File: config.mk
export PLATFORM = ihp-sg13g2
export DESIGN_NAME = tmds_deserializer_1_to_10_flat
export DESIGN_NICKNAME = d
export VERILOG_FILES = /design/src/rtl/tmds_deserializer_1_to_10_if.sv /design/src/rtl/tmds_deserializer_1_to_10.sv /design/src/flat_wrapper.sv
export SDC_FILE = /design/constraint.sdc
export NUM_CORES = 1
export LEC_CHECK = 0
export ABC_AREA = 1
export ABC_CLOCK_PERIOD_IN_PS = 1640
export BUFFER_PORTS_ARGS = -buffer_cell sg13g2_buf_2
export CAP_MARGIN = 20
export CORE_MARGIN = 24
export CORE_UTILIZATION = 30
export DETAILED_ROUTE_END_ITERATION = 7
export PLACE_DENSITY = 0.55
export SLEW_MARGIN = 20
export SYNTH_ARGS = -nofsm -noshare
export SYNTH_HDL_FRONTEND = slang
export SYNTH_SLANG_ARGS = --single-unit
File: constraint.sdc
create_clock -name serial_clk_5x -period 1.64 [get_ports serial_clk_5x]
set_clock_uncertainty 0.1 [all_clocks]
set_input_delay 0.164 -clock serial_clk_5x [delete_from_list [all_inputs] [get_ports serial_clk_5x]]
set_output_delay 0.164 -clock serial_clk_5x [all_outputs]
set_load 0.01 [all_outputs]
File: src/rtl/tmds_deserializer_1_to_10_if.sv
// Parallel-side bundle of the TMDS 1:10 deserializer: DDR bit pair in, aligned character out.
// The master drives the captured bit pair; the slave (deserializer) returns characters and alignment status.
interface tmds_deserializer_1_to_10_if;
  logic       data_rise;
  logic       data_fall;
  logic [9:0] parallel_data;
  logic       data_valid;
  logic       locked;
  logic [3:0] bit_offset;

  modport master (
    output data_rise,
    output data_fall,
    input  parallel_data,
    input  data_valid,
    input  locked,
    input  bit_offset
  );

  modport slave (
    input  data_rise,
    input  data_fall,
    output parallel_data,
    output data_valid,
    output locked,
    output bit_offset
  );
endinterface

File: src/rtl/tmds_deserializer_1_to_10.sv
// Rebuilds 10-bit TMDS characters from a DDR serial lane at 5x pixel clock and hunts for word alignment.
// Define TMDS_DESER_ALIGN_EN to compile in the control-token search/lock state machine and bit slip.
module tmds_deserializer_1_to_10 #(
  parameter int unsigned SEARCH_WORDS = 1024,
  parameter int unsigned LOCK_TOKENS  = 8,
  parameter int unsigned LOSS_WORDS   = 4096
) (
  input logic                        serial_clk_5x,
  input logic                        rst,
  tmds_deserializer_1_to_10_if.slave bus
);

  logic [19:0] win;
  logic [19:0] win_next;
  logic [2:0]  phase;
  logic        word_strobe;
  logic [3:0]  offset;
  logic [4:0]  base;
  logic [9:0]  word_next;
  logic [9:0]  data_q;
  logic        valid_q;
  logic        locked_q;
  logic        unused_tail;

  // The pair sampled at this edge is already part of the word being extracted.
  assign win_next    = {bus.data_fall, bus.data_rise, win[19:2]};
  assign word_strobe = (phase == 3'd4);
  assign base        = 5'd10 - {1'b0, offset};
  assign word_next   = win_next[base +: 10];
  assign unused_tail = ^win[1:0];

  always_ff @(posedge serial_clk_5x or posedge rst) begin
    if (rst) begin
      win     <= '0;
      phase   <= '0;
      data_q  <= '0;
      valid_q <= 1'b0;
    end else begin
      win     <= win_next;
      phase   <= word_strobe ? 3'd0 : phase + 3'd1;
      valid_q <= word_strobe;
      if (word_strobe) begin
        data_q <= word_next;
      end
    end
  end

`ifdef TMDS_DESER_ALIGN_EN
  typedef enum logic [1:0] {SEARCH, VERIFY, LOCKED} state_t;

  localparam int unsigned MISS_W = $clog2(SEARCH_WORDS + 1);
  localparam int unsigned HIT_W  = $clog2(LOCK_TOKENS + 1);
  localparam int unsigned LOSS_W = $clog2(LOSS_WORDS + 1);

  state_t            state;
  logic [MISS_W-1:0] miss_cnt;
  logic [HIT_W-1:0]  hit_cnt;
  logic [LOSS_W-1:0] loss_cnt;
  logic              token_hit;
  logic [3:0]        offset_slip;

  assign token_hit   = word_next inside {10'h354, 10'h0AB, 10'h154, 10'h2AB};
  assign offset_slip = (offset == 4'd9) ? 4'd0 : offset + 4'd1;

  // Counters clear on reaching their limit, so they can never exceed the parameter value.
  always_ff @(posedge serial_clk_5x or posedge rst) begin
    if (rst) begin
      state    <= SEARCH;
      miss_cnt <= '0;
      hit_cnt  <= '0;
      loss_cnt <= '0;
      locked_q <= 1'b0;
      offset   <= '0;
    end else if (word_strobe) begin
      unique case (state)
        SEARCH: begin
          if (token_hit) begin
            miss_cnt <= '0;
            hit_cnt  <= HIT_W'(1);
            if (LOCK_TOKENS <= 1) begin
              state    <= LOCKED;
              locked_q <= 1'b1;
              loss_cnt <= '0;
            end else begin
              state <= VERIFY;
            end
          end else if (32'(miss_cnt) + 1 >= SEARCH_WORDS) begin
            miss_cnt <= '0;
            offset   <= offset_slip;
          end else begin
            miss_cnt <= miss_cnt + 1'b1;
          end
        end
        VERIFY: begin
          if (token_hit) begin
            if (32'(hit_cnt) + 1 >= LOCK_TOKENS) begin
              state    <= LOCKED;
              locked_q <= 1'b1;
              hit_cnt  <= '0;
              loss_cnt <= '0;
            end else begin
              hit_cnt <= hit_cnt + 1'b1;
            end
          end else begin
            state    <= SEARCH;
            hit_cnt  <= '0;
            miss_cnt <= '0;
            offset   <= offset_slip;
          end
        end
        LOCKED: begin
          if (token_hit) begin
            loss_cnt <= '0;
          end else if (32'(loss_cnt) + 1 >= LOSS_WORDS) begin
            state    <= SEARCH;
            locked_q <= 1'b0;
            loss_cnt <= '0;
            offset   <= offset_slip;
          end else begin
            loss_cnt <= loss_cnt + 1'b1;
          end
        end
        default: state <= SEARCH;
      endcase
    end
  end
`else
  logic unused_cfg;

  assign offset     = '0;
  assign unused_cfg = ^{SEARCH_WORDS, LOCK_TOKENS, LOSS_WORDS};

  // Alignment is owned upstream; report lock from the first delivered word.
  always_ff @(posedge serial_clk_5x or posedge rst) begin
    if (rst) begin
      locked_q <= 1'b0;
    end else if (word_strobe) begin
      locked_q <= 1'b1;
    end
  end
`endif

  assign bus.parallel_data = data_q;
  assign bus.data_valid    = valid_q;
  assign bus.locked        = locked_q;
  assign bus.bit_offset    = offset;

endmodule
File: src/flat_wrapper.sv
// flat-port wrapper written by rule: the top's interface ports become plain ports
module tmds_deserializer_1_to_10_flat 
#(
  parameter int unsigned SEARCH_WORDS = 1024,
  parameter int unsigned LOCK_TOKENS  = 8,
  parameter int unsigned LOSS_WORDS   = 4096
)
  (serial_clk_5x, rst, bus_data_rise, bus_data_fall, bus_parallel_data, bus_data_valid, bus_locked, bus_bit_offset);
  tmds_deserializer_1_to_10_if bus_i ();
  input logic serial_clk_5x;
  input logic rst;
  input wire logic [$bits(bus_i.data_rise)-1:0] bus_data_rise;
  input wire logic [$bits(bus_i.data_fall)-1:0] bus_data_fall;
  output wire logic [$bits(bus_i.parallel_data)-1:0] bus_parallel_data;
  output wire logic [$bits(bus_i.data_valid)-1:0] bus_data_valid;
  output wire logic [$bits(bus_i.locked)-1:0] bus_locked;
  output wire logic [$bits(bus_i.bit_offset)-1:0] bus_bit_offset;
  assign bus_i.data_rise = bus_data_rise;
  assign bus_i.data_fall = bus_data_fall;
  assign bus_parallel_data = bus_i.parallel_data;
  assign bus_data_valid = bus_i.data_valid;
  assign bus_locked = bus_i.locked;
  assign bus_bit_offset = bus_i.bit_offset;
  tmds_deserializer_1_to_10 #(.SEARCH_WORDS(SEARCH_WORDS), .LOCK_TOKENS(LOCK_TOKENS), .LOSS_WORDS(LOSS_WORDS)) u_core (.serial_clk_5x(serial_clk_5x), .rst(rst), .bus(bus_i));
endmodule
== Yosys cells after proc, flatten, opt, wreduce, memory -nomap -nowiden ==
Index checks and enable logic that the tools add are counted.
Storage, ports and cells
  bits in registers: 35
  bits of input ports: 4
  output and inout bits: 16
  logic and storage cells: 8
Operators by class
  $add $sub $neg: 1
  mux-type cells: 1
  eq/ne operators: 1
Operators by type and width (number)
  3-bit by 1-bit adder with 3-bit output, second input constant: 1
  3-bit equality test, second input constant: 1
  3-bit 2-to-1 mux: 1

== Depth between registers and ports, before layout ==
Gate-level depths: netlist (run 1).
  depth after elaboration: 2
  gate-level depth with buffers: 5
  depth with buffers taken out: 4

== Least setup slack after synthesis (run 1) ==
Ideal clock, no wire load.
  path kind: reg-to-reg
  from: reg u_core.phase[0]
  to: reg u_core.data_q[0] (netlist: u_core.bus.parallel_data[0])
  arrival: 0.508 ns
  stages on the path, launching flop included: 5
  data required time: 1.422 ns
  period minus slack after synthesis: 0.726 ns
  buffers on the path: 1
  slack: 0.914 ns
  cells stage by stage: dfrbpq_1 -> nor2_2 -> buf_2 -> nand3_1 -> nand2_1
On the way
  word-level cells in the longest chain between the ends: 1
Ends and longest elaborated chain
  from (decl): line tmds_deserializer_1_to_10.sv:15  | logic [2:0] phase;
  from (signal assigned): line tmds_deserializer_1_to_10.sv:40  | phase <= word_strobe ? 3'd0 : phase + 3'd1;
  3-bit equality test: line tmds_deserializer_1_to_10.sv:27  | assign word_strobe = (phase == 3'd4);
  to (signal assigned): line tmds_deserializer_1_to_10.sv:43  | data_q <= word_next;
  to (decl): line tmds_deserializer_1_to_10.sv:20  | logic [9:0] data_q;
Every way passes these cells.
A chain may end at the register's enable or synchronous reset.

== Worst setup path in the final report (run 1) ==
  from: reg u_core.phase[0]
  to: reg u_core.data_q[5] (netlist: u_core.bus.parallel_data[5])
The elaborated chain is that of the path after synthesis.

==> metrics, run 1 <==
CTS Buffer Depth=2; Peak Freq=1080 MHz; relative slew slack=0.916; DP HPWL=1860 um; Final Hold Vio Count=0; initial antenna violation count=0; clock buffer count from CTS=5; WP data arrival=900 ps; port bufs=15; Comb pwr share=0.034; vias in the first global route=590; Via Count=514; Tmin final=930 ps; Internal=887 uW; worst skew pair latency=190 ps; routability cong.=0.507; Hold Crit Class=flip-flop to flip-flop; switching pwr=136 uW; Synth cell types=14; # diodes=0; pwr dens=570 nW/um2; first-pass GRT wire length=3720 um; Reg clk slew, reported paths=40 ps; NumNets Final=105; num tapcells=0; core area=4870 um2; CP Launch Type=flip-flop; post-synthesis sequential area ratio=0.730; Lkg Pwr=0.199 uW; Critical path origin=u_core.phase[0]$_DFF_PP0_; Die ar.=14300 um2; synthesized cell area=1540 um2; worst flop-to-flop path endpoint=u_core.bus.parallel_data[5]$_DFFE_PP0P_; routed wire length=2360 um; CTS sink cnt=23; Worst setup endpoint=u_core.bus.parallel_data[5]$_DFFE_PP0P_; Final Max Tran Viols=0; Chip Width=120 um; layout cell share with drive strength beyond 1=0.220; RR Startpoint=u_core.phase[0]$_DFF_PP0_; final core utilization=0.369; worst setup path category=flip-flop to flip-flop; maxcap violations=0; first-pass detailed-route iteration total=3; Layout fillers=321; # H-tree levels=2; syn avg cell area=20.6 um2; r2r setup slk=710 ps; period utilization=0.567; ANT nets after route=0; cell count of the worst reg-to-reg path=5; Via density=5.14; DRC=0; grt ovf=0; GRT Total Usage=0.0253; Worst Hold Launch=u_core.win[14]$_DFF_PP0_; final setup vio count=0; Clk pwr share=0.219; Slew @ Worst Pin=212 ps; Chip Height=120 um; Required @ worst endpoint=1610 ps; worst-path maximum fanout=8; Area Overhead vs Synth=16.2%; Sw Ratio=0.133; status=completed; Rows=18; YS warnings=1; largest net degree at the start of global routing=9; Detailed Route Iter0 Violations=51; clk root buf=buf_4; I/O pin cnt=20; Initial Util=0.317; unrepaired setup endpoints after global routing=no; flops & latches, synth=23; Reg power frac=0.746; TritonCTS clock tree=done; Sum Neg Setup Slack=0 ps; endpoint class of the critical path=flip-flop; Peak VDD IR=2.08 mV; wire per inst=23.6 um; Post-Syn Instances=75; max-fanout violation count=0
-- worst max-delay path: stages (launching register included) --
cell and delay (ps):
dfrbpq_1 210, nor2_2 130, nand2_2 100, buf_1 160, nand2_1 60, nand2_1 50
-- cells in the mapped netlist --
| cell | count | area [um2] |
|---|---|---|
| buf_1 | 4 | 29.0 |
| buf_2 | 2 | 18.1 |
| nor2b_1 | 1 | 9.07 |
| nor2_1 | 1 | 7.26 |
| nand2_2 | 1 | 10.9 |
| nand2_1 | 23 | 167 |
| dfrbpq_1 | 23 | 1130 |
| nand2b_1 | 1 | 9.07 |
| nor2_2 | 1 | 10.9 |
| nand3b_1 | 1 | 12.7 |
| nand3_1 | 11 | 99.8 |
| inv_1 | 4 | 21.8 |
| tielo | 1 | 7.26 |
| buf_4 | 1 | 14.5 |
-- state kept, by name, indices dropped and copies added, names as in the netlist --
name	cells
u_core.bus.locked	1
u_core.bus.data_valid	1
u_core.phase	3
u_core.win	8
u_core.bus.parallel_data	10
-- worst min path at each step --
stage / endpoint / cells past startpoint
after floorplan: u_core.win[12]$_DFF_PP0_ / 0
after global placement: u_core.win[15]$_DFF_PP0_ / 0
after detailed placement: u_core.win[12]$_DFF_PP0_ / 0
after CTS: u_core.win[12]$_DFF_PP0_ / 0
after global routing: u_core.win[12]$_DFF_PP0_ / 0
final: u_core.win[12]$_DFF_PP0_ / 0
-- power by group through the flow --
stage	Clock, uW	Combinational [uW]	Sequential [uW]
after CTS	233	36.2	764
after floorplan	0	15.1	773
after detailed placement	0	33.3	771
after global placement	0	32.9	772
final	225	35.3	764
after global routing	254	39.8	764
-- layout make-up --
| cell class | count | area, um2 | area share |
|---|---|---|---|
| timing repair buffer | 23 | 212 | 0.118 |
| inverter | 4 | 21.8 | 0.0121 |
| tie | 4 | 29.0 | 0.0162 |
| multi-input combinational | 40 | 327 | 0.182 |
| clock inverter | 1 | 5.44 | 0.00303 |
| sequential | 23 | 1130 | 0.628 |
| clock buffer | 5 | 72.6 | 0.0404 |
-- kinds of logic after synthesis --
family        count (synthesis)  share of synthesized area
simple gates                 40                      0.212
flops                        23                      0.730
buf+inv                      11                     0.0541
other cells                   1                    0.00470
-- timing repair --
item                      CTS  global route
hold buffers                2             0
setup buffers               0             0
hold endpoints to repair    2             0
resized for setup           0             0
-- metal layers --
layer   vias up  part of all wire  global-route usage  routed length, um
Metal5        -                 0                   0                  0
Metal3        2              0.50              0.0438               1190
Metal1      295                 -                   -                  -
Metal2      217              0.50              0.0591               1170
Metal4        0           0.00085                   0                  2
-- metrics by stage --
step           hold WS [ps]  setup WS [ps]  instances  power, uW  cell area [um2]
2_1_floorplan          93.2            779         78        788             1570
3_3_place_gp            101            765         92        805             1680
3_5_place_dp           95.9            694         92        805             1680
4_1_cts                 104            690        100       1030             1790
5_1_grt                 113            623        100       1060             1790
6_report                105            710        100       1020             1790
-- placed cells by master, fill, tap and decap left out --
cell type and instances:
buf_1 6, buf_2 15, buf_4 5, dfrbpq_1 23, dlygate4sd3_1 2, inv_1 5, nand2_1 23, nand2_2 1
nand2b_1 1, nand3_1 11, nand3b_1 1, nor2_1 1, nor2_2 1, nor2b_1 1, tielo 4
Power figures use the tool's default switching activity.
==> run 2: changes to the inputs <==
Settings changed: ABC_CLOCK_PERIOD_IN_PS 1640 to 800, PLACE_DENSITY 0.55 to 0.57.
Clock period 1.64 ns to 0.8 ns, I/O delays scaled along.
==> metrics, run 2 (synthesized netlist as in run 1, its figures left out) <==
status=completed (unchanged); Chip Width=120 um (unchanged); # diodes=0 (unchanged); Final Hold Vio Count=0 (unchanged); I/O pin cnt=20 (unchanged); CTS Buffer Depth=2 (unchanged); port bufs=15 (unchanged); NumNets Final=112 (was 105); RR Startpoint=u_core.phase[1]$_DFF_PP0_ (was u_core.phase[0]$_DFF_PP0_); Peak Freq=1310 MHz (was 1080 MHz); Peak VDD IR=4.41 mV (was 2.08 mV); routability cong.=0.508 (was 0.507); Layout fillers=317 (was 321); routed wire length=2410 um (was 2360 um); first-pass GRT wire length=3960 um (was 3720 um); unrepaired setup endpoints after global routing=yes (was no); ANT nets after route=0 (unchanged); DRC=0 (unchanged); r2r setup slk=40 ps (was 710 ps); WP data arrival=730 ps (was 900 ps); relative slew slack=0.948 (was 0.916); Metal4 WL post-DR=0 um (was 2 um); Storage cell area=1130 um2 (about the same); TritonCTS clock tree=done (unchanged); CTS sink cnt=23 (unchanged); pwr dens=1120 nW/um2 (was 570 nW/um2); Via density=5.30 (was 5.14); Lkg Pwr=0.194 uW (was 0.199 uW); period utilization=0.951 (was 0.567); Sum Neg Setup Slack=0 ps (unchanged); Critical path origin=u_core.phase[1]$_DFF_PP0_ (was u_core.phase[0]$_DFF_PP0_); Detailed Route Iter0 Violations=27 (was 51); Final Non-Filler Cells=107 (was 100); critical path's slowest cell=dfrbpq_2 (was dfrbpq_1); DP HPWL=1890 um (was 1860 um); WL Metal2=1070 um (was 1170 um); largest net degree at the start of global routing=9 (unchanged); Die ar.=14300 um2 (unchanged); commonest cells after routing, fill and taps aside=22 x nand2_1, 22 x dfrbpq_1, 20 x buf_2 (was 23 x nand2_1, 23 x dfrbpq_1, 15 x buf_2); worst skew pair latency=190 ps (about the same); Hold Crit Class=input port to async pin (was flip-flop to flip-flop); Worst Hold Slack=85.8 ps (was 105 ps); # H-tree levels=2 (unchanged); Chip Height=120 um (unchanged); worst flop-to-flop path endpoint=u_core.bus.parallel_data[3]$_DFFE_PP0P_ (was u_core.bus.parallel_data[5]$_DFFE_PP0P_); Final Max Tran Viols=0 (unchanged); final setup vio count=0 (unchanged); WP buf/inv=1 (unchanged); worst setup path category=flip-flop to flip-flop (unchanged); total stage count of the critical path=5 (unchanged); Via Count=567 (was 514); endpoint class of the critical path=flip-flop (unchanged); Initial Util=0.317 (unchanged); placed insts=98 (was 92); Required @ worst endpoint=770 ps (was 1610 ps); top cell family by delay on the critical path=simple AND/OR/NAND/NOR gates (unchanged); max reg flops=10 (unchanged); core area=4870 um2 (unchanged); Metal3 wire length=1340 um (was 1190 um); CP cell instances=nor2_2 > nand2_2 > buf_4 > nand2_1 > nand2_1 (was nor2_2 > nand2_2 > buf_1 > nand2_1 > nand2_1); worst-path maximum fanout=7 (was 8); Multi-input gate area=330 um2 (was 327 um2); Rows=18 (unchanged); max-fanout violation count=0 (unchanged); Worst path most repeated cell=nand2_1 (unchanged); Worst setup endpoint=u_core.bus.parallel_data[3]$_DFFE_PP0P_ (was u_core.bus.parallel_data[5]$_DFFE_PP0P_); layout cell share with drive strength beyond 1=0.299 (was 0.220); initial antenna violation count=0 (unchanged); GRT Total Usage=0.0270 (was 0.0253); grt ovf=0 (unchanged); clk root buf=buf_4 (unchanged); CP Launch Type=flip-flop (unchanged); Slew @ Worst Pin=130 ps (was 212 ps); Tmin final=761 ps (was 930 ps); Crit path largest cell delay=190 ps (was 210 ps); cell count of the worst reg-to-reg path=5 (unchanged); num tapcells=0 (unchanged); maxcap violations=0 (unchanged); Area Overhead vs Synth=21.9% (was 16.2%); first-pass detailed-route iteration total=4 (was 3); vias in the first global route=635 (was 590); Reg clk slew, reported paths=40 ps (about the same); wire per inst=22.5 um (was 23.6 um); clock buffer count from CTS=5 (unchanged)
run 2: cell types whose count changed in the layout (fill, tap and decap cells not counted), sizes merged:
cell  change
buf       +7
run 2: layout make-up:
cell class              count  share of cell area
clock buffers               5              0.0386
clock inverters             1             0.00289
inverters                   4              0.0116
multi-input cells          40               0.176
flip-flops and latches     23               0.600
tie cells                   4              0.0154
repair buffers             30               0.156
run 2: layer usage:
metal,vias to the layer above,part of all wire,GRT usage
Metal5,-,0,0
Metal4,0,0,0
Metal3,0,0.55,0.0512
Metal2,256,0.45,0.0574
Metal1,311,-,-
run 2: what timing repair did:
action,CTS,global route
setup buffers,1,0
pin swaps,0,1
gates cloned,0,0
hold buffers,2,0
endpoints found under the hold margin,4,0
resized for setup,1,6
setup endpoints to repair,3,12
run 2: report_power, final:
group	total, uW	internal (uW)	switching, uW
Clock	465	234	231
Sequential	1570	1550	12.5
Combinational	74.8	35.0	39.7
Total	2110	1820	283
run 2: how the worst min path moves through the flow:
| stage | from | to | slack (ps) | depth (start not counted) |
|---|---|---|---|---|
| 5_1_grt | rst | u_core.phase[0]$_DFF_PP0_ | 90 | 2 |
| 2_1_floorplan | bus_data_rise | u_core.win[18]$_DFF_PP0_ | 10 | 0 |
| 3_3_place_gp | bus_data_fall | u_core.win[19]$_DFF_PP0_ | 80 | 1 |
| 6_report | rst | u_core.phase[0]$_DFF_PP0_ | 90 | 2 |
| 3_5_place_dp | bus_data_fall | u_core.win[19]$_DFF_PP0_ | 80 | 1 |
| 4_1_cts | rst | u_core.phase[0]$_DFF_PP0_ | 90 | 2 |
run 2: stage by stage:
step	setup WS, ps	power, uW	area, um2	util
finish	39.4	2110	1880	0.387
global route	-26.5	2190	1880	0.387
CTS	21.7	2130	1870	0.383
detailed placement	8.01	1650	1750	0.359
global placement	37.9	1650	1750	0.359
floorplan	23.3	1610	1570	-
==> run 3: changes to the inputs <==
Settings changed: ABC_AREA 1 to not set.
==> metrics, run 3 <==
post-synthesis sequential area ratio=0.768 (was 0.730); clock buffer count from CTS=5 (unchanged); # diodes=0 (unchanged); endpoint class of the critical path=flip-flop (unchanged); Post-DP Area=1650 um2 (was 1750 um2); final setup vio count=10 (was 0); Synth area leaders=dfrbpq_1 77%, mux2_1 9.9%, mux2_2 2.7% (was dfrbpq_1 73%, nand2_1 11%, nand3_1 6.5%); critical path's slowest cell=dfrbpq_2 (unchanged); first-pass GRT wire length=3090 um (was 3960 um); Lkg Pwr=0.178 uW (was 0.194 uW); clk root buf=buf_4 (unchanged); unrepaired setup endpoints after global routing=yes (unchanged); worst flop-to-flop path endpoint=u_core.bus.parallel_data[1]$_DFFE_PP0P_ (was u_core.bus.parallel_data[3]$_DFFE_PP0P_); Peak VDD IR=2.76 mV (was 4.41 mV); DP HPWL=1580 um (was 1890 um); Worst Hold Slack=107 ps (was 85.8 ps); DRC=0 (unchanged); status=finished with violations (was completed); largest net degree at the start of global routing=9 (unchanged); num tapcells=0 (unchanged); synthesized cell area=1470 um2 (was 1540 um2); r2r setup slk=-40 ps (was 40 ps); grt ovf=0 (unchanged); Post-synth top cells=23 x dfrbpq_1, 8 x mux2_1, 4 x buf_1 (was 23 x dfrbpq_1, 23 x nand2_1, 11 x nand3_1, 4 x buf_1, 4 x inv_1); worst setup path category=flip-flop to flip-flop (unchanged); Finished Cell Area=1780 um2 (was 1880 um2); combinational family with the most area after synthesis=multiplexers (was simple AND/OR/NAND/NOR gates); TritonCTS clock tree=done (unchanged); worst-path maximum fanout=6 (was 7); total stage count of the critical path=4 (was 5); Area Overhead vs Synth=21.1% (was 21.9%); # Post-CTS Setup Buffers=0 (was 1); simple logic cell fraction of the synthesized area=0.0284 (was 0.212); period utilization=1.05 (was 0.951); Chip Height=118 um (was 120 um); Required @ worst endpoint=770 ps (about the same); ANT nets after route=0 (unchanged); WP buf/inv=2 (was 1); Peak Freq=1190 MHz (was 1310 MHz); YS warnings=1 (unchanged); Hold Crit Class=input port to async pin (unchanged); Synth cell types=14 (unchanged); compound-gate portion of the synthesized area=0.0124 (was 0); # H-tree levels=2 (unchanged); CTS Buffer Depth=2 (unchanged); max reg flops=10 (unchanged); Reg clk slew, reported paths=40 ps (about the same); first-pass detailed-route iteration total=2 (was 4); RR Startpoint=u_core.phase[2]$_DFF_PP0_ (was u_core.phase[1]$_DFF_PP0_); Chip Width=118 um (was 120 um); mux cell area share after synthesis=0.126 (was 0); port bufs=15 (unchanged); routed wire length=1980 um (was 2410 um); Initial Util=0.328 (was 0.317); post-synth top area share=0.768 (was 0.730); CP cell instances=inv_4 > nor3_2 > buf_4 > mux2_2 (was nor2_2 > nand2_2 > buf_4 > nand2_1 > nand2_1); Final Non-Filler Cells=79 (was 107); Final Max Tran Viols=0 (unchanged); GRT Total Usage=0.0225 (was 0.0270); Slew @ Worst Pin=155 ps (was 130 ps); vias in the first global route=455 (was 635); WP data arrival=810 ps (was 730 ps); flops & latches, synth=23 (unchanged); XOR/XNOR Fraction of Synth Area=0.00989 (was 0); wire per inst=25.1 um (was 22.5 um); Post-Syn Instances=49 (was 75); Tmin final=840 ps (was 761 ps); relative slew slack=0.938 (was 0.948); Multi-input gate area=259 um2 (was 330 um2); max-fanout violation count=0 (unchanged); worst skew pair latency=190 ps (about the same); Crit path largest cell delay=200 ps (was 190 ps); cell taking the most area after synthesis=dfrbpq_1 (unchanged); Layout fillers=281 (was 317); failing checks=setup timing; Detailed Route Iter0 Violations=7 (was 27); most common cell after layout, fill and taps aside=dfrbpq_1; top cell family by delay on the critical path=flip-flops (was simple AND/OR/NAND/NOR gates); slack of the critical path=-40.1 ps (was 39.4 ps); CTS sink cnt=23 (unchanged); Worst setup endpoint=u_core.bus.parallel_data[1]$_DFFE_PP0P_ (was u_core.bus.parallel_data[3]$_DFFE_PP0P_); commonest cells after routing, fill and taps aside=20 x dfrbpq_1, 16 x buf_2, 8 x mux2_1, 8 x buf_4, 5 x buf_1 (was 22 x nand2_1, 22 x dfrbpq_1, 20 x buf_2); Critical path origin=u_core.phase[2]$_DFF_PP0_ (was u_core.phase[1]$_DFF_PP0_); core area=4470 um2 (was 4870 um2); Rows=17 (was 18); syn avg cell area=30.0 um2 (was 20.6 um2); routability cong.=0.501 (was 0.508); layout cell share with drive strength beyond 1=0.405 (was 0.299); main flop type after synthesis=dfrbpq_1 (unchanged); initial antenna violation count=0 (unchanged); Sum Neg Setup Slack=-228 ps (was 0 ps); Via Count=393 (was 567); maxcap violations=0 (unchanged); NumNets Final=83 (was 112); placed insts=70 (was 98); Die ar.=13900 um2 (was 14300 um2); cell count of the worst reg-to-reg path=4 (was 5); Final Hold Vio Count=0 (unchanged); CP Launch Type=flip-flop (unchanged); most common cell in the netlist=dfrbpq_1; Storage cell area=1130 um2 (about the same); I/O pin cnt=20 (unchanged); Via density=4.97 (was 5.30); pwr dens=1190 nW/um2 (was 1120 nW/um2)
## run 3: cell types whose count changed in the layout (fill, tap and decap cells not counted), sizes merged, moves of 2 or more
cell and change:
nand3 -11, mux2 +10, nand2 -22, nor2 -2
buf -4
## run 3: cell type report
cell class,count,area share
timing repair buffer,25,0.141
clock buffer,6,0.0449
inverter,3,0.0122
clock inverter,1,0.00306
multi-input combinational,17,0.146
sequential,23,0.637
tie,4,0.0163
## run 3: repair_timing
action	4_1_cts	5_1_grt
setup endpoints to repair	10	10
endpoints found under the hold margin	4	0
resized for setup	2	0
hold buffers	2	0
## run 3: cell families (layout without fill, tap and decap cells)
group	after synthesis	count (layout)
flip-flops	23	23
multiplexers	10	10
buffers and inverters	8	35
AND/OR/NAND/NOR	4	4
AO/OA/AOI/OAI	2	2
other	1	4
XOR/XNOR	1	1
## run 3: metal layers
metal / global-route usage / wire length [um] / part of all wire
Metal2: 0.0436 / 848 / 0.43
Metal3: 0.0457 / 1130 / 0.57
Metal4: 0 / 0 / 0
Metal5: 0 / 0 / 0
## run 3: where the power goes
group	internal, uW	switching (uW)
sequential	1560	11.6
combinational	37.5	35.6
clock	248	232
total	1840	280
## run 3: per-stage QoR
step / setup WS, ps / total power [uW] / util
final: -40.1 / 2120 / 0.398
after global routing: -80.8 / 2200 / 0.398
after CTS: -50.2 / 2140 / 0.398
after detailed placement: -49.9 / 1650 / 0.369
after global placement: -36.3 / 1650 / 0.369
after floorplan: -44.0 / 1620 / -
## run 3: worst min-delay path by stage
stage	startpoint	endpoint	slack, ps
after floorplan	bus_data_rise	u_core.win[18]$_DFF_PP0_	10
after global placement	bus_data_rise	u_core.win[18]$_DFF_PP0_	80
after detailed placement	bus_data_rise	u_core.win[18]$_DFF_PP0_	80
after CTS	u_core.win[16]$_DFF_PP0_	u_core.win[14]$_DFF_PP0_	110
after global routing	u_core.win[16]$_DFF_PP0_	u_core.win[14]$_DFF_PP0_	110
final	rst	u_core.bus.parallel_data[9]$_DFFE_PP0P_	110
